This run uses the ASAP7 PDK with modified .lib files. The gates' delay, capacitance and power values were changed, so the results differ from those of the original ASAP7. The other PDK files (.lef, .gds, wire RC) are unchanged.

File: src/rtl/delay_line_prog.sv
// delay_line_prog
//   Multi-channel programmable delay line. Each channel delays a SIZE-bit
//   word plus its valid flag by 0..MAX_DELAY enabled clock cycles using a
//   per-channel circular buffer. After a delay change, valid_out is masked
//   for (new delay - 1) enabled cycles so stale buffer entries are never
//   flagged valid.
//
// Ports
//   clk        rising-edge clock
//   rst_n      asynchronous active-low reset
//   en         advance enable; low freezes all state
//   delay_sel  per-channel delay select, channel c at [c*DLY_W +: DLY_W]
//   data_in    per-channel input word, channel c at [c*SIZE +: SIZE]
//   valid_in   per-channel input valid
//   data_out   per-channel delayed word
//   valid_out  per-channel delayed valid, masked while settling
//   settling   per-channel flag, high while stale entries are suppressed
module delay_line_prog #(
  parameter int SIZE      = 8,
  parameter int CHANNELS  = 2,
  parameter int MAX_DELAY = 16,
  // Derived width of one delay-select field; not meant to be overridden.
  parameter int DLY_W     = $clog2(MAX_DELAY + 1)
) (
  input  logic                      clk,
  input  logic                      rst_n,
  input  logic                      en,
  input  logic [CHANNELS*DLY_W-1:0] delay_sel,
  input  logic [CHANNELS*SIZE-1:0]  data_in,
  input  logic [CHANNELS-1:0]       valid_in,
  output logic [CHANNELS*SIZE-1:0]  data_out,
  output logic [CHANNELS-1:0]       valid_out,
  output logic [CHANNELS-1:0]       settling
);

  localparam int          PTR_W = (MAX_DELAY > 1) ? $clog2(MAX_DELAY) : 1;
  localparam int          AW    = DLY_W + 1;
  localparam int unsigned DEPTH = MAX_DELAY;

  typedef logic [SIZE:0] entry_t;

  // Shared write pointer: every channel writes the same slot each enabled edge.
  logic [PTR_W-1:0] wptr_q, wptr_d;

  always_comb begin
    wptr_d = wptr_q;
    if (en) begin
      // Depth need not be a power of two, so wrap explicitly.
      if (wptr_q == PTR_W'(MAX_DELAY - 1)) wptr_d = '0;
      else                                 wptr_d = wptr_q + PTR_W'(1);
    end
  end

  always_ff @(posedge clk or negedge rst_n) begin
    if (!rst_n) wptr_q <= '0;
    else        wptr_q <= wptr_d;
  end

  for (genvar c = 0; c < CHANNELS; c++) begin : g_ch
    logic [DLY_W-1:0] sel, eff;
    logic [DLY_W-1:0] dq_q, dq_d;
    logic [DLY_W-1:0] cnt_q, cnt_d;
    logic [AW-1:0]    w_ext, d_ext;
    logic [PTR_W-1:0] rd_idx;
    entry_t           mem_q [MAX_DELAY];
    entry_t           rd;
    logic             settle;
    logic             v;
    logic [SIZE-1:0]  d;

    assign sel = delay_sel[c*DLY_W +: DLY_W];
    assign eff = (sel > DLY_W'(MAX_DELAY)) ? DLY_W'(MAX_DELAY) : sel;

    // A new delay reloads the settle counter (latest change wins); otherwise
    // the counter runs down to zero.
    always_comb begin
      dq_d  = dq_q;
      cnt_d = cnt_q;
      if (en) begin
        if (eff != dq_q) begin
          dq_d  = eff;
          cnt_d = (eff == '0) ? '0 : eff - DLY_W'(1);
        end else if (cnt_q != '0) begin
          cnt_d = cnt_q - DLY_W'(1);
        end
      end
    end

    always_ff @(posedge clk or negedge rst_n) begin
      if (!rst_n) begin
        dq_q  <= '0;
        cnt_q <= '0;
      end else begin
        dq_q  <= dq_d;
        cnt_q <= cnt_d;
      end
    end

    always_ff @(posedge clk or negedge rst_n) begin
      if (!rst_n) begin
        for (int unsigned i = 0; i < DEPTH; i++) mem_q[i] <= '0;
      end else if (en) begin
        mem_q[wptr_q] <= {valid_in[c], data_in[c*SIZE +: SIZE]};
      end
    end

    // Read slot (wptr - dq) mod MAX_DELAY; with dq == MAX_DELAY this is the
    // slot about to be overwritten, which still holds the old entry.
    assign w_ext  = AW'(wptr_q);
    assign d_ext  = AW'(dq_q);
    assign rd_idx = (w_ext >= d_ext) ? PTR_W'(w_ext - d_ext)
                                     : PTR_W'(w_ext + AW'(MAX_DELAY) - d_ext);
    assign rd     = mem_q[rd_idx];

    always_comb begin
      settle = (cnt_q != '0);
      if (dq_q == '0) begin
        v = valid_in[c];
        d = data_in[c*SIZE +: SIZE];
      end else begin
        v = rd[SIZE];
        d = rd[SIZE-1:0];
      end
    end

    // dq resets to 0 (bypass), so the outputs are forced low while reset is
    // held; the bypass only shows data_in once rst_n is released.
    assign data_out[c*SIZE +: SIZE] = rst_n ? d : '0;
    assign valid_out[c]             = rst_n & v & ~settle;
    assign settling[c]              = settle;
  end

endmodule

File: config.mk
export PLATFORM = asap7
export DESIGN_NAME = delay_line_prog
export DESIGN_NICKNAME = d
export VERILOG_FILES = /design/src/rtl/delay_line_prog.sv
export SDC_FILE = /design/constraint.sdc
export NUM_CORES = 1
export LEC_CHECK = 0
export BUFFER_PORTS_ARGS = -buffer_cell BUFx2_ASAP7_75t_R
export CORE_ASPECT_RATIO = 0.6
export CORE_UTILIZATION = 58
export CORNER = TC
export CTS_BUF_LIST = BUFx8_ASAP7_75t_R
export DETAILED_ROUTE_END_ITERATION = 7
export PLACE_DENSITY_LB_ADDON = 0.2
export SETUP_SLACK_MARGIN = 15.0
export SYNTH_ARGS = -nofsm -noshare
export SYNTH_HDL_FRONTEND = slang
export SYNTH_SLANG_ARGS = --single-unit
export TC_NLDM_LIB_FILES = /design/modified/asap7sc7p5t_AO_RVT_TT_nldm_211120.lib /design/modified/asap7sc7p5t_INVBUF_RVT_TT_nldm_220122.lib /design/modified/asap7sc7p5t_OA_RVT_TT_nldm_211120.lib /design/modified/asap7sc7p5t_SIMPLE_RVT_TT_nldm_211120.lib /design/modified/asap7sc7p5t_SEQ_RVT_TT_nldm_220123.lib
File: constraint.sdc
# times in ps, capacitances in fF
create_clock -name clk -period 599 [get_ports clk]
set_input_delay 59.9 -clock clk [delete_from_list [all_inputs] [get_ports clk]]
set_output_delay 59.9 -clock clk [all_outputs]
set_load 0.5 [all_outputs]
File: asap7_excerpts/config.mk
# From asap7/config.mk (excerpt)
# A value set with ?= is a default, which the design's own settings replace.
export DONT_USE_CELLS          = *x1p*_ASAP7* *xp*_ASAP7*
export DONT_USE_CELLS          += SDF* ICG*
export IO_PLACER_H             ?= M4
export IO_PLACER_V             ?= M5
export MIN_ROUTING_LAYER       ?= M2
export MIN_CLK_ROUTING_LAYER   ?= M4
export MAX_ROUTING_LAYER       ?= M7
File: asap7_excerpts/tech.lef
# From asap7/lef/asap7_tech_1x_201209.lef (excerpt)
LAYER M1
  TYPE ROUTING ;
  DIRECTION VERTICAL ;
  PITCH 0.036 ;
  WIDTH 0.018 ;
END M1
LAYER M2
  TYPE ROUTING ;
  DIRECTION HORIZONTAL ;
  WIDTH 0.018 ;
  PITCH 0.045 0.036 ;
END M2
LAYER M3
  TYPE ROUTING ;
  DIRECTION VERTICAL ;
  PITCH 0.036 ;
  WIDTH 0.018 ;
END M3
LAYER M4
  TYPE ROUTING ;
  DIRECTION HORIZONTAL ;
  PITCH 0.048 ;
  WIDTH 0.024 ;
END M4
LAYER M5
  TYPE ROUTING ;
  DIRECTION VERTICAL ;
  PITCH 0.048 ;
  WIDTH 0.024 ;
END M5
LAYER M6
  TYPE ROUTING ;
  DIRECTION HORIZONTAL ;
  PITCH 0.064 ;
  WIDTH 0.032 ;
END M6
LAYER M7
  TYPE ROUTING ;
  DIRECTION VERTICAL ;
  PITCH 0.064 ;
  WIDTH 0.032 ;
  TYPE ROUTING ;
  DIRECTION VERTICAL ;
END M7
# From asap7/lef/asap7sc7p5t_28_R_1x_220121a.lef (excerpt)
SITE asap7sc7p5t
  CLASS CORE ;
  SIZE 0.054 BY 0.270 ;
END asap7sc7p5t
File: asap7_excerpts/setRC.tcl
# From asap7/setRC.tcl (excerpt)
# kohm/um and fF/um, for estimates until the routed wires are extracted.
set_layer_rc -layer M2 -resistance 4.62311E-02 -capacitance 1.84542E-01
set_layer_rc -layer M3 -resistance 3.63251E-02 -capacitance 1.53955E-01
set_layer_rc -layer M4 -resistance 2.03083E-02 -capacitance 1.89434E-01
set_layer_rc -layer M5 -resistance 1.93005E-02 -capacitance 1.71593E-01
set_layer_rc -layer M6 -resistance 1.18619E-02 -capacitance 1.76146E-01
set_layer_rc -layer M7 -resistance 1.25311E-02 -capacitance 1.47030E-01
set_wire_rc -signal -resistance 3.23151E-02 -capacitance 1.73323E-01
set_wire_rc -clock -resistance 5.13971E-02 -capacitance 1.44549E-01
File: asap7_excerpts/modified/cells.lib
/* modified .lib (not the original values) */
/* An excerpt, not the whole library; the values are the modified ones that the flow read. It holds,
   for a selection of cell families, the type with the most instances after synthesis (run 1). Some
   cells of the worst setup path after synthesis (run 1) are included. Delay tables are given for
   some arcs of that path, cut to the rows and columns near its slews and loads. Further tables are
   examples, with their first few index points only. Units and nominal conditions, the same in each
   file, are given once. Other cells, attributes and tables are omitted. */
/* /design/modified/asap7sc7p5t_AO_RVT_TT_nldm_211120.lib (modified) */
library (asap7sc7p5t_AO_RVT_TT_nldm_211120) {
  delay_model : table_lookup;
  capacitive_load_unit (1,ff);
  leakage_power_unit : "1pW";
  time_unit : "1ps";
  voltage_unit : "1V";
  input_threshold_pct_fall : 50;
  input_threshold_pct_rise : 50;
  nom_voltage : 0.7;
  output_threshold_pct_fall : 50;
  output_threshold_pct_rise : 50;
  slew_lower_threshold_pct_fall : 10;
  slew_lower_threshold_pct_rise : 10;
  slew_upper_threshold_pct_fall : 90;
  slew_upper_threshold_pct_rise : 90;
  lu_table_template (delay_template_7x7_x1) {
    variable_1 : input_net_transition;
    variable_2 : total_output_net_capacitance;
  }
  power_lut_template (power_template_7x7_x1) {
    variable_1 : input_transition_time;
    variable_2 : total_output_net_capacitance;
  }
  cell (AO21x1_ASAP7_75t_R) {
    area : 0.08748;
    leakage_power () {
      value : 151.666;
    }
    pin (Y) {
      direction : output;
      function : "(A1 * A2) + (B)";
      max_capacitance : 46.08;
      timing () {
        related_pin : "A1";
        timing_sense : positive_unate;
        timing_type : combinational;
        cell_rise (delay_template_7x7_x1) {
          index_1 ("5, 10");
          index_2 ("0.72, 1.44");
          values ( \
            "23.3916, 27.9828", \
            "24.9459, 29.5349" \
          );
        }
      }
      internal_power () {
        related_pin : "B";
        when : "(!A1 * !A2)";
        rise_power (power_template_7x7_x1) {
          index_1 ("5, 10, 20");
          index_2 ("0.72, 1.44");
          values ( \
            "0.130383, 0.135613", \
            "0.125016, 0.129951", \
            "0.119758, 0.123917" \
          );
        }
      }
    }
    pin (A1) {
      direction : input;
      capacitance : 0.550465;
      rise_capacitance : 0.550465;
      fall_capacitance : 0.542004;
    }
    pin (A2) {
      direction : input;
      capacitance : 0.56432;
      rise_capacitance : 0.56432;
      fall_capacitance : 0.563914;
    }
    pin (B) {
      direction : input;
      capacitance : 0.56503;
      rise_capacitance : 0.558865;
      fall_capacitance : 0.56503;
    }
  }
}
/* /design/modified/asap7sc7p5t_INVBUF_RVT_TT_nldm_220122.lib (modified) */
library (asap7sc7p5t_INVBUF_RVT_TT_nldm_211120) {
  lu_table_template (delay_template_7x7_x1) {
    variable_1 : input_net_transition;
    variable_2 : total_output_net_capacitance;
  }
  cell (BUFx2_ASAP7_75t_R) {
    area : 0.0729;
    leakage_power () {
      value : 152.797;
    }
    pin (Y) {
      direction : output;
      function : "A";
      max_capacitance : 92.16;
      timing () {
        related_pin : "A";
        timing_sense : positive_unate;
        timing_type : combinational;
        cell_rise (delay_template_7x7_x1) {
          index_1 ("20, 40, 80, 160");
          index_2 ("5.76, 11.52, 23.04");
          values ( \
            "38.4728, 52.5087, 80.4186", \
            "45.2899, 59.3858, 87.2241", \
            "54.4303, 68.6019, 96.506", \
            "66.7305, 80.9358, 108.87" \
          );
        }
      }
    }
    pin (A) {
      direction : input;
      capacitance : 0.641135;
      rise_capacitance : 0.641135;
      fall_capacitance : 0.641076;
    }
  }
  cell (INVx1_ASAP7_75t_R) {
    area : 0.04374;
    leakage_power () {
      value : 105.899;
    }
    pin (Y) {
      direction : output;
      function : "!A";
      max_capacitance : 46.08;
      timing () {
        related_pin : "A";
        timing_sense : negative_unate;
        timing_type : combinational;
        cell_fall (delay_template_7x7_x1) {
          index_1 ("80, 160, 320");
          index_2 ("2.88, 5.76, 11.52");
          values ( \
            "38.84, 55.1567, 79.6024", \
            "51.9076, 74.5621, 107.791", \
            "68.5446, 99.8341, 145.873" \
          );
        }
      }
    }
    pin (A) {
      direction : input;
      capacitance : 0.750113;
      rise_capacitance : 0.750113;
      fall_capacitance : 0.749773;
    }
  }
}
/* /design/modified/asap7sc7p5t_OA_RVT_TT_nldm_211120.lib (modified) */
library (asap7sc7p5t_OA_RVT_TT_nldm_211120) {
  lu_table_template (delay_template_7x7_x1) {
    variable_1 : input_net_transition;
    variable_2 : total_output_net_capacitance;
  }
  cell (OA21x2_ASAP7_75t_R) {
    area : 0.10206;
    leakage_power () {
      value : 327.192;
    }
    pin (Y) {
      direction : output;
      function : "(A1 * B) + (A2 * B)";
      max_capacitance : 92.16;
      timing () {
        related_pin : "A1";
        timing_sense : positive_unate;
        timing_type : combinational;
        cell_fall (delay_template_7x7_x1) {
          index_1 ("20, 40, 80");
          index_2 ("1.44, 2.88, 5.76");
          values ( \
            "35.9325, 40.447, 47.9194", \
            "41.9104, 46.4563, 53.982", \
            "50.8301, 55.6656, 63.4452" \
          );
        }
      }
    }
    pin (A1) {
      direction : input;
      capacitance : 0.709996;
      rise_capacitance : 0.700346;
      fall_capacitance : 0.709996;
    }
    pin (A2) {
      direction : input;
      capacitance : 0.74866;
      rise_capacitance : 0.747423;
      fall_capacitance : 0.74866;
    }
    pin (B) {
      direction : input;
      capacitance : 0.732997;
      rise_capacitance : 0.732997;
      fall_capacitance : 0.723342;
    }
  }
}
/* /design/modified/asap7sc7p5t_SIMPLE_RVT_TT_nldm_211120.lib (modified) */
library (asap7sc7p5t_SIMPLE_RVT_TT_nldm_211120) {
  lu_table_template (delay_template_7x7_x1) {
    variable_1 : input_net_transition;
    variable_2 : total_output_net_capacitance;
  }
  power_lut_template (power_template_7x7_x1) {
    variable_1 : input_transition_time;
    variable_2 : total_output_net_capacitance;
  }
  cell (AND2x2_ASAP7_75t_R) {
    area : 0.08748;
    leakage_power () {
      value : 235.164;
    }
    pin (Y) {
      direction : output;
      function : "(A * B)";
      max_capacitance : 92.16;
    }
    pin (A) {
      direction : input;
      capacitance : 0.565491;
      rise_capacitance : 0.565491;
      fall_capacitance : 0.550021;
    }
    pin (B) {
      direction : input;
      capacitance : 0.615797;
      rise_capacitance : 0.615449;
      fall_capacitance : 0.615797;
    }
  }
  cell (AND4x1_ASAP7_75t_R) {
    area : 0.10206;
    pin (Y) {
      direction : output;
      function : "(A * B * C * D)";
      max_capacitance : 46.08;
      timing () {
        related_pin : "D";
        timing_sense : positive_unate;
        timing_type : combinational;
        cell_rise (delay_template_7x7_x1) {
          index_1 ("10, 20, 40");
          index_2 ("0.72, 1.44");
          values ( \
            "45.4404, 51.6388", \
            "47.7625, 53.9508", \
            "51.6377, 57.9078" \
          );
        }
      }
    }
    pin (A) {
      direction : input;
      capacitance : 0.695705;
      rise_capacitance : 0.694352;
      fall_capacitance : 0.695705;
    }
    pin (B) {
      direction : input;
      capacitance : 0.64645;
      rise_capacitance : 0.64645;
      fall_capacitance : 0.633168;
    }
    pin (C) {
      direction : input;
      capacitance : 0.642686;
      rise_capacitance : 0.642686;
      fall_capacitance : 0.627225;
    }
    pin (D) {
      direction : input;
      capacitance : 0.664301;
      rise_capacitance : 0.664301;
      fall_capacitance : 0.649118;
    }
  }
  cell (FAx1_ASAP7_75t_R) {
    area : 0.20412;
    leakage_power () {
      value : 483.791;
    }
    pin (CON) {
      direction : output;
      function : "(!A * !B) + (!A * !CI) + (!B * !CI)";
      max_capacitance : 46.08;
    }
    pin (SN) {
      direction : output;
      function : "(A * B * !CI) + (A * !B * CI) + (!A * B * CI) + (!A * !B * !CI)";
      max_capacitance : 46.08;
      timing () {
        related_pin : "CI";
        timing_sense : non_unate;
        timing_type : combinational;
        cell_fall (delay_template_7x7_x1) {
          index_1 ("20, 40, 80");
          index_2 ("0.72, 1.44");
          values ( \
            "49.5122, 66.1845", \
            "57.2389, 73.7564", \
            "69.1824, 87.7637" \
          );
        }
      }
    }
    pin (A) {
      direction : input;
      capacitance : 2.61255;
      rise_capacitance : 2.6073;
      fall_capacitance : 2.61255;
    }
    pin (B) {
      direction : input;
      capacitance : 2.8553;
      rise_capacitance : 2.85408;
      fall_capacitance : 2.8553;
    }
    pin (CI) {
      direction : input;
      capacitance : 2.13708;
      rise_capacitance : 2.13399;
      fall_capacitance : 2.13708;
    }
  }
  cell (NAND2x1_ASAP7_75t_R) {
    area : 0.08748;
    leakage_power () {
      value : 144.152;
    }
    pin (Y) {
      direction : output;
      function : "(!A) + (!B)";
      max_capacitance : 46.08;
      timing () {
        related_pin : "A";
        timing_sense : negative_unate;
        timing_type : combinational;
        cell_rise (delay_template_7x7_x1) {
          index_1 ("40, 80, 160");
          index_2 ("1.44, 2.88, 5.76");
          values ( \
            "35.9548, 45.6462, 62.0847", \
            "49.4834, 62.412, 82.8526", \
            "68.377, 86.0078, 114.293" \
          );
        }
      }
    }
    pin (A) {
      direction : input;
      capacitance : 1.38626;
      rise_capacitance : 1.38626;
      fall_capacitance : 1.33556;
    }
    pin (B) {
      direction : input;
      capacitance : 1.38646;
      rise_capacitance : 1.38438;
      fall_capacitance : 1.38646;
    }
  }
  cell (NOR2x1_ASAP7_75t_R) {
    area : 0.08748;
    leakage_power () {
      value : 97.6547;
    }
    pin (Y) {
      direction : output;
      function : "(!A * !B)";
      max_capacitance : 46.08;
      internal_power () {
        related_pin : "B";
        rise_power (power_template_7x7_x1) {
          index_1 ("5, 10, 20");
          index_2 ("0.72, 1.44, 2.88");
          values ( \
            "0.228081, 0.232551, 0.235763", \
            "0.22085, 0.227728, 0.229636", \
            "0.215885, 0.21955, 0.223622" \
          );
        }
      }
    }
    pin (A) {
      direction : input;
      capacitance : 1.05143;
      rise_capacitance : 1.01193;
      fall_capacitance : 1.05143;
    }
    pin (B) {
      direction : input;
      capacitance : 1.06804;
      rise_capacitance : 1.06804;
      fall_capacitance : 1.06545;
    }
  }
  cell (NOR3x1_ASAP7_75t_R) {
    area : 0.16038;
    pin (Y) {
      direction : output;
      function : "(!A * !B * !C)";
      max_capacitance : 46.08;
      timing () {
        related_pin : "B";
        timing_sense : negative_unate;
        timing_type : combinational;
        cell_fall (delay_template_7x7_x1) {
          index_1 ("20, 40");
          index_2 ("0.72, 1.44");
          values ( \
            "18.2137, 21.3067", \
            "24.2055, 28.1789" \
          );
        }
      }
    }
    pin (A) {
      direction : input;
      capacitance : 1.38163;
      rise_capacitance : 1.38163;
      fall_capacitance : 1.3784;
    }
    pin (B) {
      direction : input;
      capacitance : 1.34212;
      rise_capacitance : 1.28832;
      fall_capacitance : 1.34212;
    }
    pin (C) {
      direction : input;
      capacitance : 1.29696;
      rise_capacitance : 1.23748;
      fall_capacitance : 1.29696;
    }
  }
  cell (OR3x1_ASAP7_75t_R) {
    area : 0.08748;
    leakage_power () {
      value : 208.44;
    }
    pin (Y) {
      direction : output;
      function : "(A) + (B) + (C)";
      max_capacitance : 46.08;
      timing () {
        related_pin : "B";
        timing_sense : positive_unate;
        timing_type : combinational;
        cell_rise (delay_template_7x7_x1) {
          index_1 ("40, 80");
          index_2 ("0.72, 1.44");
          values ( \
            "23.4302, 26.6447", \
            "29.1458, 32.3871" \
          );
        }
      }
    }
    pin (A) {
      direction : input;
      capacitance : 0.798537;
      rise_capacitance : 0.798537;
      fall_capacitance : 0.795706;
    }
    pin (B) {
      direction : input;
      capacitance : 0.746634;
      rise_capacitance : 0.731353;
      fall_capacitance : 0.746634;
    }
    pin (C) {
      direction : input;
      capacitance : 0.74702;
      rise_capacitance : 0.730314;
      fall_capacitance : 0.74702;
    }
  }
  cell (TIEHIx1_ASAP7_75t_R) {
    area : 0.04374;
    leakage_power () {
      value : 1.67475;
    }
    pin (H) {
      direction : output;
      function : "1";
    }
  }
  cell (XNOR2x2_ASAP7_75t_R) {
    area : 0.16038;
    leakage_power () {
      value : 283.844;
    }
    pin (Y) {
      direction : output;
      function : "(A * B) + (!A * !B)";
      max_capacitance : 92.16;
      timing () {
        related_pin : "A";
        timing_sense : positive_unate;
        timing_type : combinational;
        when : "B";
        cell_rise (delay_template_7x7_x1) {
          index_1 ("5, 10, 20");
          index_2 ("1.44, 2.88");
          values ( \
            "23.9082, 27.943", \
            "25.1688, 29.2031", \
            "27.6232, 31.6442" \
          );
        }
      }
    }
    pin (A) {
      direction : input;
      capacitance : 1.02129;
      rise_capacitance : 1.01681;
      fall_capacitance : 1.02129;
    }
    pin (B) {
      direction : input;
      capacitance : 0.987365;
      rise_capacitance : 0.987365;
      fall_capacitance : 0.877559;
    }
  }
}
/* /design/modified/asap7sc7p5t_SEQ_RVT_TT_nldm_220123.lib (modified) */
library (asap7sc7p5t_SEQ_RVT_TT_nldm_220123) {
  lu_table_template (delay_template_7x7) {
    variable_1 : input_net_transition;
    variable_2 : total_output_net_capacitance;
  }
  power_lut_template (passive_power_template_7x1) {
    variable_1 : input_transition_time;
  }
  cell (DFFASRHQNx1_ASAP7_75t_R) {
    area : 0.37908;
    leakage_power () {
      value : 565.568;
    }
    pin (QN) {
      direction : output;
      function : "IQN";
      max_capacitance : 46.08;
      timing () {
        related_pin : "CLK";
        timing_sense : non_unate;
        timing_type : rising_edge;
        cell_rise (delay_template_7x7) {
          index_1 ("5, 10");
          index_2 ("2.88, 5.76");
          values ( \
            "122.203, 148.724", \
            "125.453, 151.976" \
          );
        }
      }
    }
    pin (CLK) {
      direction : input;
      capacitance : 0.611027;
      rise_capacitance : 0.611027;
      fall_capacitance : 0.608647;
      internal_power () {
        when : "(!D * !RESETN * !SETN * !QN)";
        rise_power (passive_power_template_7x1) {
          index_1 ("5, 10, 20");
          values ( \
            "0.37916, 0.375033, 0.368104" \
          );
        }
      }
    }
    pin (D) {
      direction : input;
      capacitance : 0.741416;
      rise_capacitance : 0.741416;
      fall_capacitance : 0.737557;
    }
    pin (RESETN) {
      direction : input;
      capacitance : 0.976523;
      rise_capacitance : 0.976523;
      fall_capacitance : 0.973268;
    }
    pin (SETN) {
      direction : input;
      capacitance : 1.42487;
      rise_capacitance : 1.42196;
      fall_capacitance : 1.42487;
    }
    ff (IQN,IQNN) {
      clear : "!SETN";
      clocked_on : "CLK";
      next_state : "!D";
      preset : "!RESETN";
    }
  }
}
# results with the modified .lib
# After elaboration in Yosys (flattened, before gate mapping)
# Cells that the tools add are included.
[word_totals]
reg_bits = 312
latchBits = 0
mem_bits_rw = 0
romBits = 0
input_bits = 31
word_cells = 107
n_memories = 0
[op_classes]
n_addsub = 10
n_mul = 0
div = 0
n_lt_le_gt_ge = 8
eq_ne = 3
shift = 0
mux = 27
bitwise_logic = 9
reduce_logical = 13
[op_table]
columns = ["op", "count"]
rows = [
  ["$bwmux W144", 2],
  ["$bmux W9 S4", 2],
  ["$mux W9", 5],
  ["$mux W5", 8],
  ["$demux W9 S4", 1],
  ["$mux W8", 4],
  ["$logic_not A5 Y1", 4],
  ["$sub A5 B1 Y5 const B", 4],
  ["$sub A4 B4 Y4", 4],
  ["$ge A5 B5 Y1 const B", 3],
  ["$not A4 Y5", 3],
  ["$mux W4", 3],
  ["$ge A4 B5 Y1", 2],
  ["$gt A5 B5 Y1 const B", 2],
  ["$ne A5 B5 Y1", 2],
  ["$reduce_bool A5 Y1", 2],
  ["$add A4 B1 Y4 const B", 2],
  ["$reduce_and A2 Y1", 4],
  ["$lt A5 B1 Y1 const B", 1],
  ["$and A1 B1 Y1", 4],
  ["$eq A4 B4 Y1 const B", 1],
  ["$reduce_bool A2 Y1", 2],
  ["$mux W1", 2],
  ["$not A1 Y1", 2],
  ["$logic_and A1 B1 Y1", 1],
]

# Depth between registers and ports, before layout
# Gate-level depths: netlist (run 1).
[logic_depth]
word_depth = 10
mapped_depth = 11

# Least setup slack after synthesis (run 1)
# Ideal clock, no wire load.
[synth_timing]
path_type = "register -> output"
from = "register g_ch[0].dq_q[0]"
to = "output data_out[6]"
arrival_ps = 587.0
required_ps = 539.1
setup_slack_ps = -47.9
path_stages_with_launch = 11
n_path_buf = 1
cell_sequence = "DFFASRHQNx1 INVx1 NAND2x1 FAx1 INVx1 BUFx2 OR3x1 AND3x1 AND4x1 NOR3x1 OA21x2"
[synth_between]
elab_chain_len = 8
word_cells_on_any_way = 11
classes_between = "2 x add/sub; 1 x order compare; 6 x mux; 1 x bitwise; 1 x reduce/logical"
[synth_rtl]
columns = ["item", "line", "source"]
rows = [
  ["from (decl)", "61", "logic [DLY_W-1:0] dq_q, dq_d;"],
  ["from (signal assigned)", "94", "dq_q <= dq_d;"],
  ["$sub A4 B4 Y4 (tied with other cells)", "112", ": PTR_W'(w_ext + AW'(MAX_DELAY) - d_ext);"],
  ["$mux W4", "111", "assign rd_idx = (w_ext >= d_ext) ? PTR_W'(w_ext - d_ext)"],
  ["$not A4 Y5 (not written as such)", "113", "assign rd = mem_q[rd_idx];"],
  ["$bmux W9 S4", "113", ""],
  ["$mux W9 (not written as such) (2 in a row)", "113", ""],
  ["$mux W8 (*)", "117", "if (dq_q == '0) begin"],
  ["$mux W8 (*)", "128", "assign data_out[c*SIZE +: SIZE] = rst_n ? d : '0;"],
  ["to (decl)", "31", "output logic [CHANNELS*SIZE-1:0] data_out,"],
]
# Mark *: on every way between the ends. The rest lies on a longest branch, timed or not. The select of a mux whose other input is x is not followed.

# Worst setup path in the final report (run 1)
[layout_timing]
from = "register g_ch[0].dq_q[0]"
to = "output valid_out[0]"
[layout_between]
elab_chain_len = 9
word_cells_on_any_way = 12
classes_between = "2 x add/sub; 1 x order compare; 5 x mux; 3 x bitwise; 1 x reduce/logical"
[layout_rtl]
columns = ["item", "line", "source"]
rows = [
  ["$sub A4 B4 Y4 (tied with other cells)", "112", ""],
  ["$mux W4", "111", ""],
  ["$not A4 Y5 (not written as such)", "113", ""],
  ["$bmux W9 S4", "113", ""],
  ["$mux W9 (not written as such) (2 in a row)", "113", ""],
  ["$mux W1 (*)", "117", ""],
  ["$and A1 B1 Y1 (*) (2 in a row)", "129", "assign valid_out[c] = rst_n & v & ~settle;"],
  ["to (decl)", "32", "output logic [CHANNELS-1:0] valid_out,"],
]
# Marks and branches as above.

# Use of the excerpt's cells after synthesis (run 1)
[synth_cell_usage]
columns = ["lib_cell", "count", "total_area_um2"]
rows = [
  ["DFFASRHQNx1", 312, 118.273],
  ["AO21x1", 297, 25.982],
  ["NOR2x1", 240, 20.995],
  ["OR3x1", 192, 16.796],
  ["AND2x2", 125, 10.935],
  ["OA21x2", 98, 10.002],
  ["BUFx2", 91, 6.634],
  ["NAND2x1", 68, 5.949],
  ["INVx1", 29, 1.268],
  ["XNOR2x2", 13, 2.085],
  ["AND4x1", 13, 1.327],
  ["NOR3x1", 3, 0.481],
  ["FAx1", 2, 0.408],
  ["TIEHIx1", 1, 0.044],
  ["other types (33)", 275, 31.405],
  ["total", 1759, 252.584],
]

# Cell delays on the worst setup path before layout (run 1)
# Ideal clock, no wire load.
[synth_path_start]
path_type = "register -> output"
launch_clock_arrival_ps = 0.0
[synth_path_arcs]
columns = ["lib_cell", "arc", "edge_in_out", "input_transition_ps", "load_fF", "arc_delay_ps", "out_arrival_ps"]
rows = [
  ["DFFASRHQNx1", "CLK->QN", "rise->rise", 0.0, 5.11, 139.5, 139.5],
  ["INVx1", "A->Y", "rise->fall", 108.8, 3.17, 45.4, 184.9],
  ["NAND2x1", "A->Y", "fall->rise", 52.1, 2.13, 45.2, 230.1],
  ["FAx1", "CI->SN", "rise->fall", 49.5, 1.39, 75.9, 306.0],
  ["INVx1", "A->Y", "fall->rise", 59.3, 6.13, 56.6, 362.6],
  ["BUFx2", "A->Y", "rise->rise", 74.7, 7.31, 57.0, 419.6],
  ["OR3x1", "B->Y", "rise->rise", 45.0, 0.65, 23.8, 443.4],
  ["AND3x1", "C->Y", "rise->rise", 10.5, 0.66, 35.9, 479.3],
  ["AND4x1", "D->Y", "rise->rise", 20.2, 1.29, 52.7, 532.0],
  ["NOR3x1", "B->Y", "rise->fall", 29.7, 0.71, 21.1, 553.1],
  ["OA21x2", "A1->Y", "fall->fall", 23.0, 0.50, 33.9, 587.0],
]
[synth_capture]
arrival_ps = 587.0
required_ps = 539.1
setup_slack_ps = -47.9

# results with the modified .lib
==> impl_metrics.env, run 1 <==
export IMPL_status="finished with violations"
export IMPL_violations="negative hold slack, negative setup slack"
export IMPL_drive_gt1_frac=0.2488
export IMPL_die_h_um=18.16
export IMPL_synth_cells=1759
export IMPL_power_density_mw_per_mm2=17200
export IMPL_synth_flop_cell="DFFASRHQNx1"
export IMPL_die_w_um=28.94
export IMPL_overflow=0
export IMPL_core_area_um2=428.4
export IMPL_post_dp_hpwl_mm=3.795
export IMPL_drv_slew=0
export IMPL_drt_first_pass_iters=4
export IMPL_n_antenna_cell=0
export IMPL_gp_congestion=0.5803
export IMPL_cts_htree_levels=2
export IMPL_drcViolationCount=0
export IMPL_avgViaCountPerCell=8.048
export IMPL_totalPowerFinal_uw=4892
export IMPL_end_kind="output port"
export IMPL_utilization=0.6639
export IMPL_slew_limit_headroom=0.1291
export IMPL_setup_viol=18
export IMPL_period_share=1.241
export IMPL_clock_fmax_mhz=1345
export IMPL_initial_utilization=0.5896
export IMPL_path_clk_slew_ps=22
export IMPL_synth_yosys_warnings=1
export IMPL_numCtsBuffers=36
export IMPL_drt_initial_drc_count=582
export IMPL_pre_cts_slack_ps=-18.90
export IMPL_fin_skew_ps=8.257
export IMPL_power_leakage_uw=0.2982
export IMPL_finalNetCount=2160
export IMPL_ys_async_sr_fraction=1.000
export IMPL_synth_cell_area_um2=252.6
export IMPL_dieArea_um2=525.7
export IMPL_critPathArrivalTime_ps=684
export IMPL_hold_path_class="in -> async"
export IMPL_rsz0062_at_grt="true"
export IMPL_crit_type="reg -> out"
export IMPL_post_drt_wl_per_cell_um=2.584
export IMPL_areaGrowthSynthToFinish_pct=12.60
export IMPL_synth_seq_area_share=0.4683
export IMPL_worst_hold_slack_ps=-1.476
export IMPL_timing_critical_path_cells="INVx1 -> NAND2x1 -> FAx1 -> BUFx3 -> BUFx12f -> BUFx12f -> OR3x1 -> AND2x2 -> AO32x1 -> AOI22x1 -> OA211x2 -> BUFx3"
export IMPL_ir_worst_vdd_mv=7.589
export IMPL_max_stage_delay_ps=121
export IMPL_grt_pass1_wl_mm=9.131
export IMPL_synth_avg_cell_area_um2=0.1436
export IMPL_synth_distinct_cells=47
export IMPL_crit_slowest_cell="DFFASRHQNx1"
export IMPL_ant_nets=0
export IMPL_ioPinCount=51
export IMPL_grt_pass1_vias=16370
export IMPL_start_kind="flop"
export IMPL_tightest_slew_ps=278.7
export IMPL_via_count=18500
export IMPL_grt_max_degree=76
export IMPL_clock_path_buffers=3
export IMPL_cap_violations=0
export IMPL_clk_latency_ps=108
export IMPL_rows=59
export IMPL_cts_sinks=312
export IMPL_fin_ws_ps=-144.6
export IMPL_cts_tree="done"
export IMPL_timing_hold_violations_final=5
export IMPL_wl_mm=5.938
export IMPL_root_buffer="BUFx8"
export IMPL_ys_seq_elements=312
export IMPL_fin_crit_ps=743.6
export IMPL_cp_required_ps=539
export IMPL_cp_max_fo=7
export IMPL_io_buffers=50
export IMPL_grt_usage=0.1358
## state kept, by name (all words and copies together) (netlist names)
register    cells
g_ch.mem_q    288
g_ch.dq_q      10
wptr_q          4
g_ch.cnt_q     10
## stage by stage
stage / setup TNS, ps / cells / cell area [um2] / hold WS, ps
floorplan: -499.7 / 2070 / 266.4 / 20.11
global placement: -177.3 / 2213 / 271.3 / 51.70
detailed placement: -205.4 / 2213 / 271.3 / 52.21
CTS: -2305 / 2297 / 284.1 / 1.003
global route: -2677 / 2298 / 284.4 / 0.8234
finish: -2358 / 2298 / 284.4 / -1.476
## area by class of cell
cell class / instances / area [um2]
Multi-Input combinational cell: 1250 / 118.2
Clock buffer: 46 / 8.048
Tap cell: 148 / 4.316
Timing Repair Buffer: 180 / 19.46
Fill cell: 2147 / 144.0
Tie cell: 312 / 13.65
Inverter: 35 / 1.764
Sequential cell: 312 / 118.3
Clock inverter: 15 / 0.7144
## per-layer routing
layer / up-vias / global-route usage / wire, um
M4: 132 / 0.04296 / 1001
M3: 1700 / 0.2616 / 2742
M6: 0 / 0 / 0
M1: 6443 / - / -
M5: 2 / 0.01678 / 103
M2: 10220 / 0.3486 / 2091
M7: - / 0 / 0
## logic make-up (layout without fill, tap and decap cells)
group,Yosys count,count (layout),synth area share
adder cells (fa/ha/maj),2,2,0.001616
AO/OA/AOI/OAI,497,497,0.1942
buffers and inverters,196,276,0.06390
AND/OR/NAND/NOR,730,730,0.2585
other,1,312,0.0001732
XOR/XNOR,21,21,0.01339
flip-flops,312,312,0.4683
## critical path, delay by kind of cell, from the launching register on
kind	cells	cell delay, ps
buf+inv	5	159
fa+ha+maj	1	63
compound gates	3	121
flops	1	121
simple gates	3	105
## cell usage after synthesis (6+ instances only)
cell         instances  area, um2
DFFASRHQNx1        312      118.3
OA211x2             33      3.849
AO21x1             297      25.98
INVx1               29      1.268
OA21x2              98      10.00
BUFx6f              17      2.479
BUFx2               91      6.634
AND2x2             125      10.94
AOI21x1             12      1.400
AOI22x1              8      1.166
NAND2x1             68      5.949
AO32x1              19      2.216
XNOR2x2             13      2.085
OAI21x1             14      1.633
NOR2x1             240      21.00
OR3x1              192      16.80
BUFx3               38      3.324
BUFx4f              12      1.400
XOR2x2               7      1.123
AND4x1              13      1.327
OR4x1                6     0.6124
AND3x1              68      5.949
## final timing paths
path / start / end / slack (ps) / cells after the start
worst min register to register: g_ch[1].cnt_q[4] / g_ch[1].cnt_q[4] / 118 / 1
max in group asynchronous: rst_n / g_ch[0].mem_q[112] / 429 / 5
worst max register to register: g_ch[0].dq_q[1] / g_ch[0].cnt_q[1] / 70 / 7
min in group clk: data_in[15] / g_ch[1].mem_q[7] / 5 / 2
worst min-delay path: rst_n / g_ch[1].mem_q[14] / -1 / 3
worst max-delay path: g_ch[0].dq_q[0] / valid_out[0] / -145 / 12
## placed cells by master, fill, tap and decap left out, types with 67 or more instances in the layout
master,instances
NOR2x1,240
TIEHIx1,312
DFFASRHQNx1,312
OR3x1,192
NAND2x1,67
AO21x1,297
AND2x2,125
AND3x1,68
BUFx3,94
OA21x2,98
## report_power, final
group          internal (uW)  switching (uW)  total [uW]
Sequential              1500             253        1750
Clock                    381             266         647
Combinational           1400            1090        2500
Total                   3280            1610        4890
## timing repair
item,in CTS,in global routing
cloned,8,0
setup buffers,9,1
endpoints found under the hold margin,62,0
pin swaps,21,18
hold buffers,6,0
endpoints found under the setup margin,18,18
No activity file was read; power rests on OpenSTA's default activity.
==> inputs of run 2 (changes only) <==
BUFFER_PORTS_ARGS = -buffer_cell BUFx4_ASAP7_75t_R   (was -buffer_cell BUFx2_ASAP7_75t_R)
# results with the modified .lib
==> impl_metrics.env, run 2 (same netlist as run 1, synthesis figures left out) <==
export IMPL_grt_pass1_wl_mm=9.087
export IMPL_power_leakage_uw=0.3030
export IMPL_clock_path_buffers=3
export IMPL_mostFrequentLayoutCells="DFFASRHQNx1, TIEHIx1, AO21x1"
export IMPL_violations="negative setup slack"
export IMPL_gp_congestion=0.5854
export IMPL_largest_reg_flops=288
export IMPL_grt_max_degree=79
export IMPL_drt_first_pass_iters=4
export IMPL_initial_utilization=0.5896
export IMPL_numCtsBuffers=36
export IMPL_clk_latency_ps=106
export IMPL_areaGrowthSynthToFinish_pct=13.69
export IMPL_hold_path_class="in -> reg"
export IMPL_largestRegisters="g_ch.mem_q: 288 flops, g_ch.cnt_q: 10 flops, g_ch.dq_q: 10 flops"
export IMPL_fin_skew_ps=5.895
export IMPL_stdcell_count=2313
export IMPL_die_w_um=28.94
export IMPL_cts_htree_levels=2
export IMPL_drcViolationCount=0
export IMPL_combPwrFrac=0.516
export IMPL_crit_type="reg -> out"
export IMPL_fin_ws_ps=-147.6
export IMPL_finalNetCount=2179
export IMPL_ir_worst_vdd_mv=6.604
export IMPL_top_register="g_ch.mem_q"
export IMPL_io_buffers=50
export IMPL_cap_violations=0
export IMPL_grt_pass1_vias=16290
export IMPL_worst_hold_slack_ps=4.842
export IMPL_path_clk_slew_ps=22
export IMPL_via_count=18400
export IMPL_path_buf_inv=5
export IMPL_ioPinCount=51
export IMPL_crit_slowest_cell="DFFASRHQNx1"
export IMPL_start_kind="flop"
export IMPL_post_dp_hpwl_mm=3.721
export IMPL_seqPwrFrac=0.356
export IMPL_placed_area_um2=273.8
export IMPL_status="finished with violations"
export IMPL_cp_required_ps=539
export IMPL_crit_family="buffers and inverters"
export IMPL_cp_max_fo=7
export IMPL_ant_nets=0
export IMPL_rsz0062_at_grt="true"
export IMPL_slew_limit_headroom=0.2320
export IMPL_die_h_um=18.16
export IMPL_avgViaCountPerCell=7.954
export IMPL_wl_mm=5.897
export IMPL_drt_initial_drc_count=565
export IMPL_cts_tree="done"
export IMPL_fin_crit_ps=746.6
export IMPL_period_share=1.246
export IMPL_n_antenna_cell=0
export IMPL_drive_gt1_frac=0.2564
export IMPL_switching_power_uw=1610
export IMPL_setup_viol=18
export IMPL_cell_internal_pwr_uw=3306
export IMPL_root_buffer="BUFx8"
export IMPL_dieArea_um2=525.7
export IMPL_pre_cts_slack_ps=-28.12
export IMPL_fillers=2181
export IMPL_power_density_mw_per_mm2=17120
export IMPL_cts_sinks=312
export IMPL_clock_fmax_mhz=1339
export IMPL_dp_cells=2223
export IMPL_utilization=0.6703
export IMPL_timing_critical_path_cells="BUFx3 -> NAND2x2 -> FAx1 -> BUFx3 -> INVx5 -> BUFx12f -> OR3x1 -> AND2x2 -> OA211x2 -> OAI21x1 -> AND4x2 -> BUFx4f"
export IMPL_p_sw_frac=0.3275
export IMPL_core_area_um2=428.4
export IMPL_crit_path_frequent_cell="BUFx3"
export IMPL_grt_usage=0.1352
export IMPL_rows=59
export IMPL_timing_hold_violations_final=0
export IMPL_post_drt_wl_per_cell_um=2.550
export IMPL_tightest_slew_ps=245.8
export IMPL_final_area_um2=287.2
export IMPL_overflow=0
export IMPL_end_kind="output port"
export IMPL_critPathArrivalTime_ps=687
export IMPL_pwr_share_clk=0.128
export IMPL_drv_slew=0
export IMPL_max_stage_delay_ps=121
==> run 2: cell types whose count changed in the layout (fill, tap and decap cells not counted), moves of 3 or more <==
cell,before,now
BUFx2,37,20
BUFx3,94,83
BUFx4,0,38
BUFx6f,34,42
BUFx8,48,45
INVx1,40,35
INVx3,3,6
==> run 2: area by class of cell <==
| cell class | count | area [um2] | share of cell area |
|---|---|---|---|
| tap | 148 | 4.316 | 0.01503 |
| clock inverter | 13 | 0.7144 | 0.002488 |
| sequential | 312 | 118.3 | 0.4119 |
| timing repair buffer | 199 | 22.54 | 0.07849 |
| clock buffer | 44 | 7.698 | 0.02681 |
| multi-input combinational | 1250 | 118.2 | 0.4116 |
| inverter | 35 | 1.793 | 0.006245 |
| tie | 312 | 13.65 | 0.04752 |
==> run 2: power groups by stage <==
stage	clock, uW	combinational (uW)	sequential (uW)
final	630	2540	1750
after global routing	652	2620	1760
after CTS	631	2470	1750
after detailed placement	0	2380	1770
after global placement	0	2350	1770
after floorplan	0	2030	1740
==> run 2: what timing repair did <==
action | in CTS | in global routing
cloned | 5 | 1
setup endpoints to repair | 18 | 18
pin swaps | 7 | 16
setup buffers | 4 | 2
hold buffers | 20 | 1
endpoints found under the hold margin | 155 | 5
==> run 2: final timing paths <==
check | from | end | cells past startpoint | slack, ps
min in group asynchronous | rst_n | g_ch[1].mem_q[68] | 4 | 12
max in group asynchronous | rst_n | g_ch[0].mem_q[126] | 4 | 480
hold reg to reg | g_ch[1].cnt_q[4] | g_ch[1].cnt_q[4] | 1 | 120
setup / recovery | wptr_q[0] | valid_out[1] | 12 | -148
hold / removal | data_in[15] | g_ch[1].mem_q[43] | 2 | 5
setup reg to reg | wptr_q[0] | g_ch[1].mem_q[57] | 7 | 68
==> run 2: worst reg2reg max path, stage by stage, from the launching register on <==
cell and delay [ps]:
DFFASRHQNx1 121, BUFx3 43, BUFx3 45, INVx1 40, AND3x1 68, AND3x1 60, BUFx3 63, AO21x1 57
==> run 2: per-stage QoR <==
stage	power, uW	setup TNS [ps]
2_1_floorplan	3769	-499.7
3_3_place_gp	4124	-327.8
3_5_place_dp	4147	-315.0
4_1_cts	4844	-2390
5_1_grt	5035	-2718
6_report	4917	-2404
==> run 2: layer usage <==
layer / global-route usage / routed length [um] / vias up
M1: - / - / 6477
M2: 0.3559 / 2110 / 10220
M3: 0.2610 / 2779 / 1594
M4: 0.03134 / 897 / 104
M5: 0.01818 / 104 / 2
M6: 0 / 6 / 0
M7: 0 / 0 / -
==> inputs of run 3 (changes only) <==
CORE_UTILIZATION = 57   (was 58)
CTS_BUF_LIST = BUFx16f_ASAP7_75t_R   (was BUFx8_ASAP7_75t_R)
SLEW_MARGIN = 20   (was unset)
# results with the modified .lib
==> impl_metrics.env, run 3 (same netlist as run 1, synthesis figures left out) <==
export IMPL_status="finished with violations"
export IMPL_violations="negative setup slack"
export IMPL_slew_limit_headroom=0.4003
export IMPL_via_count=18240
export IMPL_r2r_start="g_ch[1].dq_q[0]"
export IMPL_max_stage_delay_ps=133
export IMPL_crit_slowest_cell="DFFASRHQNx1"
export IMPL_areaGrowthSynthToFinish_pct=12.29
export IMPL_register_area_um2=118.3
export IMPL_root_buffer="BUFx16f"
export IMPL_largest_reg_flops=288
export IMPL_grt_usage=0.1286
export IMPL_clk_latency_ps=99
export IMPL_drt_initial_drc_count=501
export IMPL_rr_endpoint="g_ch[1].cnt_q[1]"
export IMPL_tightest_slew_ps=191.9
export IMPL_period_share=1.206
export IMPL_ioPinCount=51
export IMPL_gp_congestion=0.5715
export IMPL_hold_path_class="in -> reg"
export IMPL_stdcell_count=2269
export IMPL_io_buffers=50
export IMPL_avgViaCountPerCell=8.037
export IMPL_wl_mm=5.825
export IMPL_utilization=0.6459
export IMPL_path_clk_slew_ps=33
export IMPL_cts_htree_levels=1
export IMPL_post_dp_hpwl_mm=3.615
export IMPL_numCtsBuffers=17
export IMPL_drv_slew=0
export IMPL_clock_fmax_mhz=1384
export IMPL_multi_input_area_um2=118.3
export IMPL_fin_ws_ps=-123.3
export IMPL_n_antenna_cell=0
export IMPL_mostFrequentLayoutCells="DFFASRHQNx1, TIEHIx1, AO21x1"
export IMPL_drive_gt1_frac=0.2432
export IMPL_fin_skew_ps=11.07
export IMPL_finalNetCount=2140
export IMPL_critPathArrivalTime_ps=662
export IMPL_cts_tree="done"
export IMPL_drt_first_pass_iters=6
export IMPL_end_kind="output port"
export IMPL_power_density_mw_per_mm2=16930
export IMPL_ff2ff_setup_slack_ps=41
export IMPL_timing_critical_path_cells="INVx2 -> NAND2x2 -> FAx1 -> BUFx3 -> INVx5 -> BUFx6f -> OR3x1 -> AND2x2 -> OA211x2 -> OAI21x1 -> AND4x2 -> BUFx4f"
export IMPL_pre_cts_slack_ps=-99.72
export IMPL_fillers=2270
export IMPL_crit_type="reg -> out"
export IMPL_die_h_um=18.31
export IMPL_rows=60
export IMPL_drcViolationCount=0
export IMPL_cts_sinks=312
export IMPL_overflow=0
export IMPL_start_kind="flop"
export IMPL_cap_violations=0
export IMPL_setup_viol=18
export IMPL_grt_max_degree=73
export IMPL_largestRegisters="g_ch.mem_q: 288 flops, g_ch.cnt_q: 10 flops, g_ch.dq_q: 10 flops"
export IMPL_power_leakage_uw=0.2998
export IMPL_grt_pass1_vias=15840
export IMPL_core_area_um2=439.2
export IMPL_top_register="g_ch.mem_q"
export IMPL_ir_worst_vdd_mv=7.976
export IMPL_min_to="g_ch[0].mem_q[7]"
export IMPL_dp_cells=2218
export IMPL_post_drt_wl_per_cell_um=2.567
export IMPL_grt_pass1_wl_mm=8.946
export IMPL_clock_path_buffers=3
export IMPL_initial_utilization=0.5752
export IMPL_dieArea_um2=534.1
export IMPL_ant_nets=0
export IMPL_tns_ps=-2098
export IMPL_hold_depth=2
export IMPL_cp_required_ps=539
export IMPL_rsz0062_at_grt="true"
export IMPL_timing_hold_violations_final=0
export IMPL_hp_start="data_in[7]"
export IMPL_worstRegToRegCells=9
export IMPL_cp_max_fo=5
export IMPL_fin_crit_ps=722.3
export IMPL_die_w_um=29.18
export IMPL_worst_hold_slack_ps=0.1461
==> run 3: layer usage <==
| metal | up-vias | global-route usage | routed length, um |
|---|---|---|---|
| M6 | 0 | 0 | 0 |
| M2 | 10240 | 0.3405 | 2094 |
| M3 | 1520 | 0.2534 | 2784 |
| M1 | 6392 | - | - |
| M4 | 85 | 0.02419 | 836 |
| M5 | 2 | 0.01518 | 109 |
| M7 | - | 0 | 0 |
==> run 3: worst max path at each step <==
stage | from | endpoint | slack, ps
2_1_floorplan | g_ch[0].dq_q[0] | data_out[0] | -42
3_3_place_gp | g_ch[0].dq_q[0] | data_out[4] | -105
3_5_place_dp | g_ch[0].dq_q[0] | data_out[4] | -100
4_1_cts | wptr_q[0] | data_out[12] | -124
5_1_grt | wptr_q[0] | data_out[12] | -143
6_report | g_ch[1].dq_q[0] | valid_out[1] | -123
==> run 3: per-stage QoR <==
| step | area [um2] | total power, uW |
|---|---|---|
| 4_1_cts | 282.4 | 4754 |
| 6_report | 283.6 | 4801 |
| 2_1_floorplan | 266.4 | 3769 |
| 3_5_place_dp | 272.8 | 4106 |
| 5_1_grt | 283.6 | 4914 |
| 3_3_place_gp | 272.8 | 4082 |
==> run 3: layout make-up <==
cell class / instances / share of cell area
clock buffers: 17 / 0.01922
flip-flops and latches: 312 / 0.4170
clock inverters: 13 / 0.004369
inverters: 35 / 0.006271
multi-input cells: 1251 / 0.4172
well taps: 151 / 0.01552
tie cells: 312 / 0.04811
repair buffers: 178 / 0.07227
==> run 3: report_power, final <==
group	switching (uW)	internal, uW
Clock	275	294
Combinational	1080	1400
Sequential	251	1490
==> run 3: critical path: cells and delay by family, from the launching register on <==
kind / cells / cell delay [ps]
AOI/OAI and AO/OA: 2 / 67
adders and majority gates: 1 / 58
buffers and inverters: 5 / 153
DFF: 1 / 133
and+or+nand+nor: 4 / 149
==> run 3: timing repair <==
action                                  in CTS  in global routing
hold buffers                                 2                  0
setup buffers                               10                  3
endpoints found under the hold margin       72                  0
pin swaps                                   28                 12
cloned                                       5                  0
endpoints found under the setup margin      18                 18
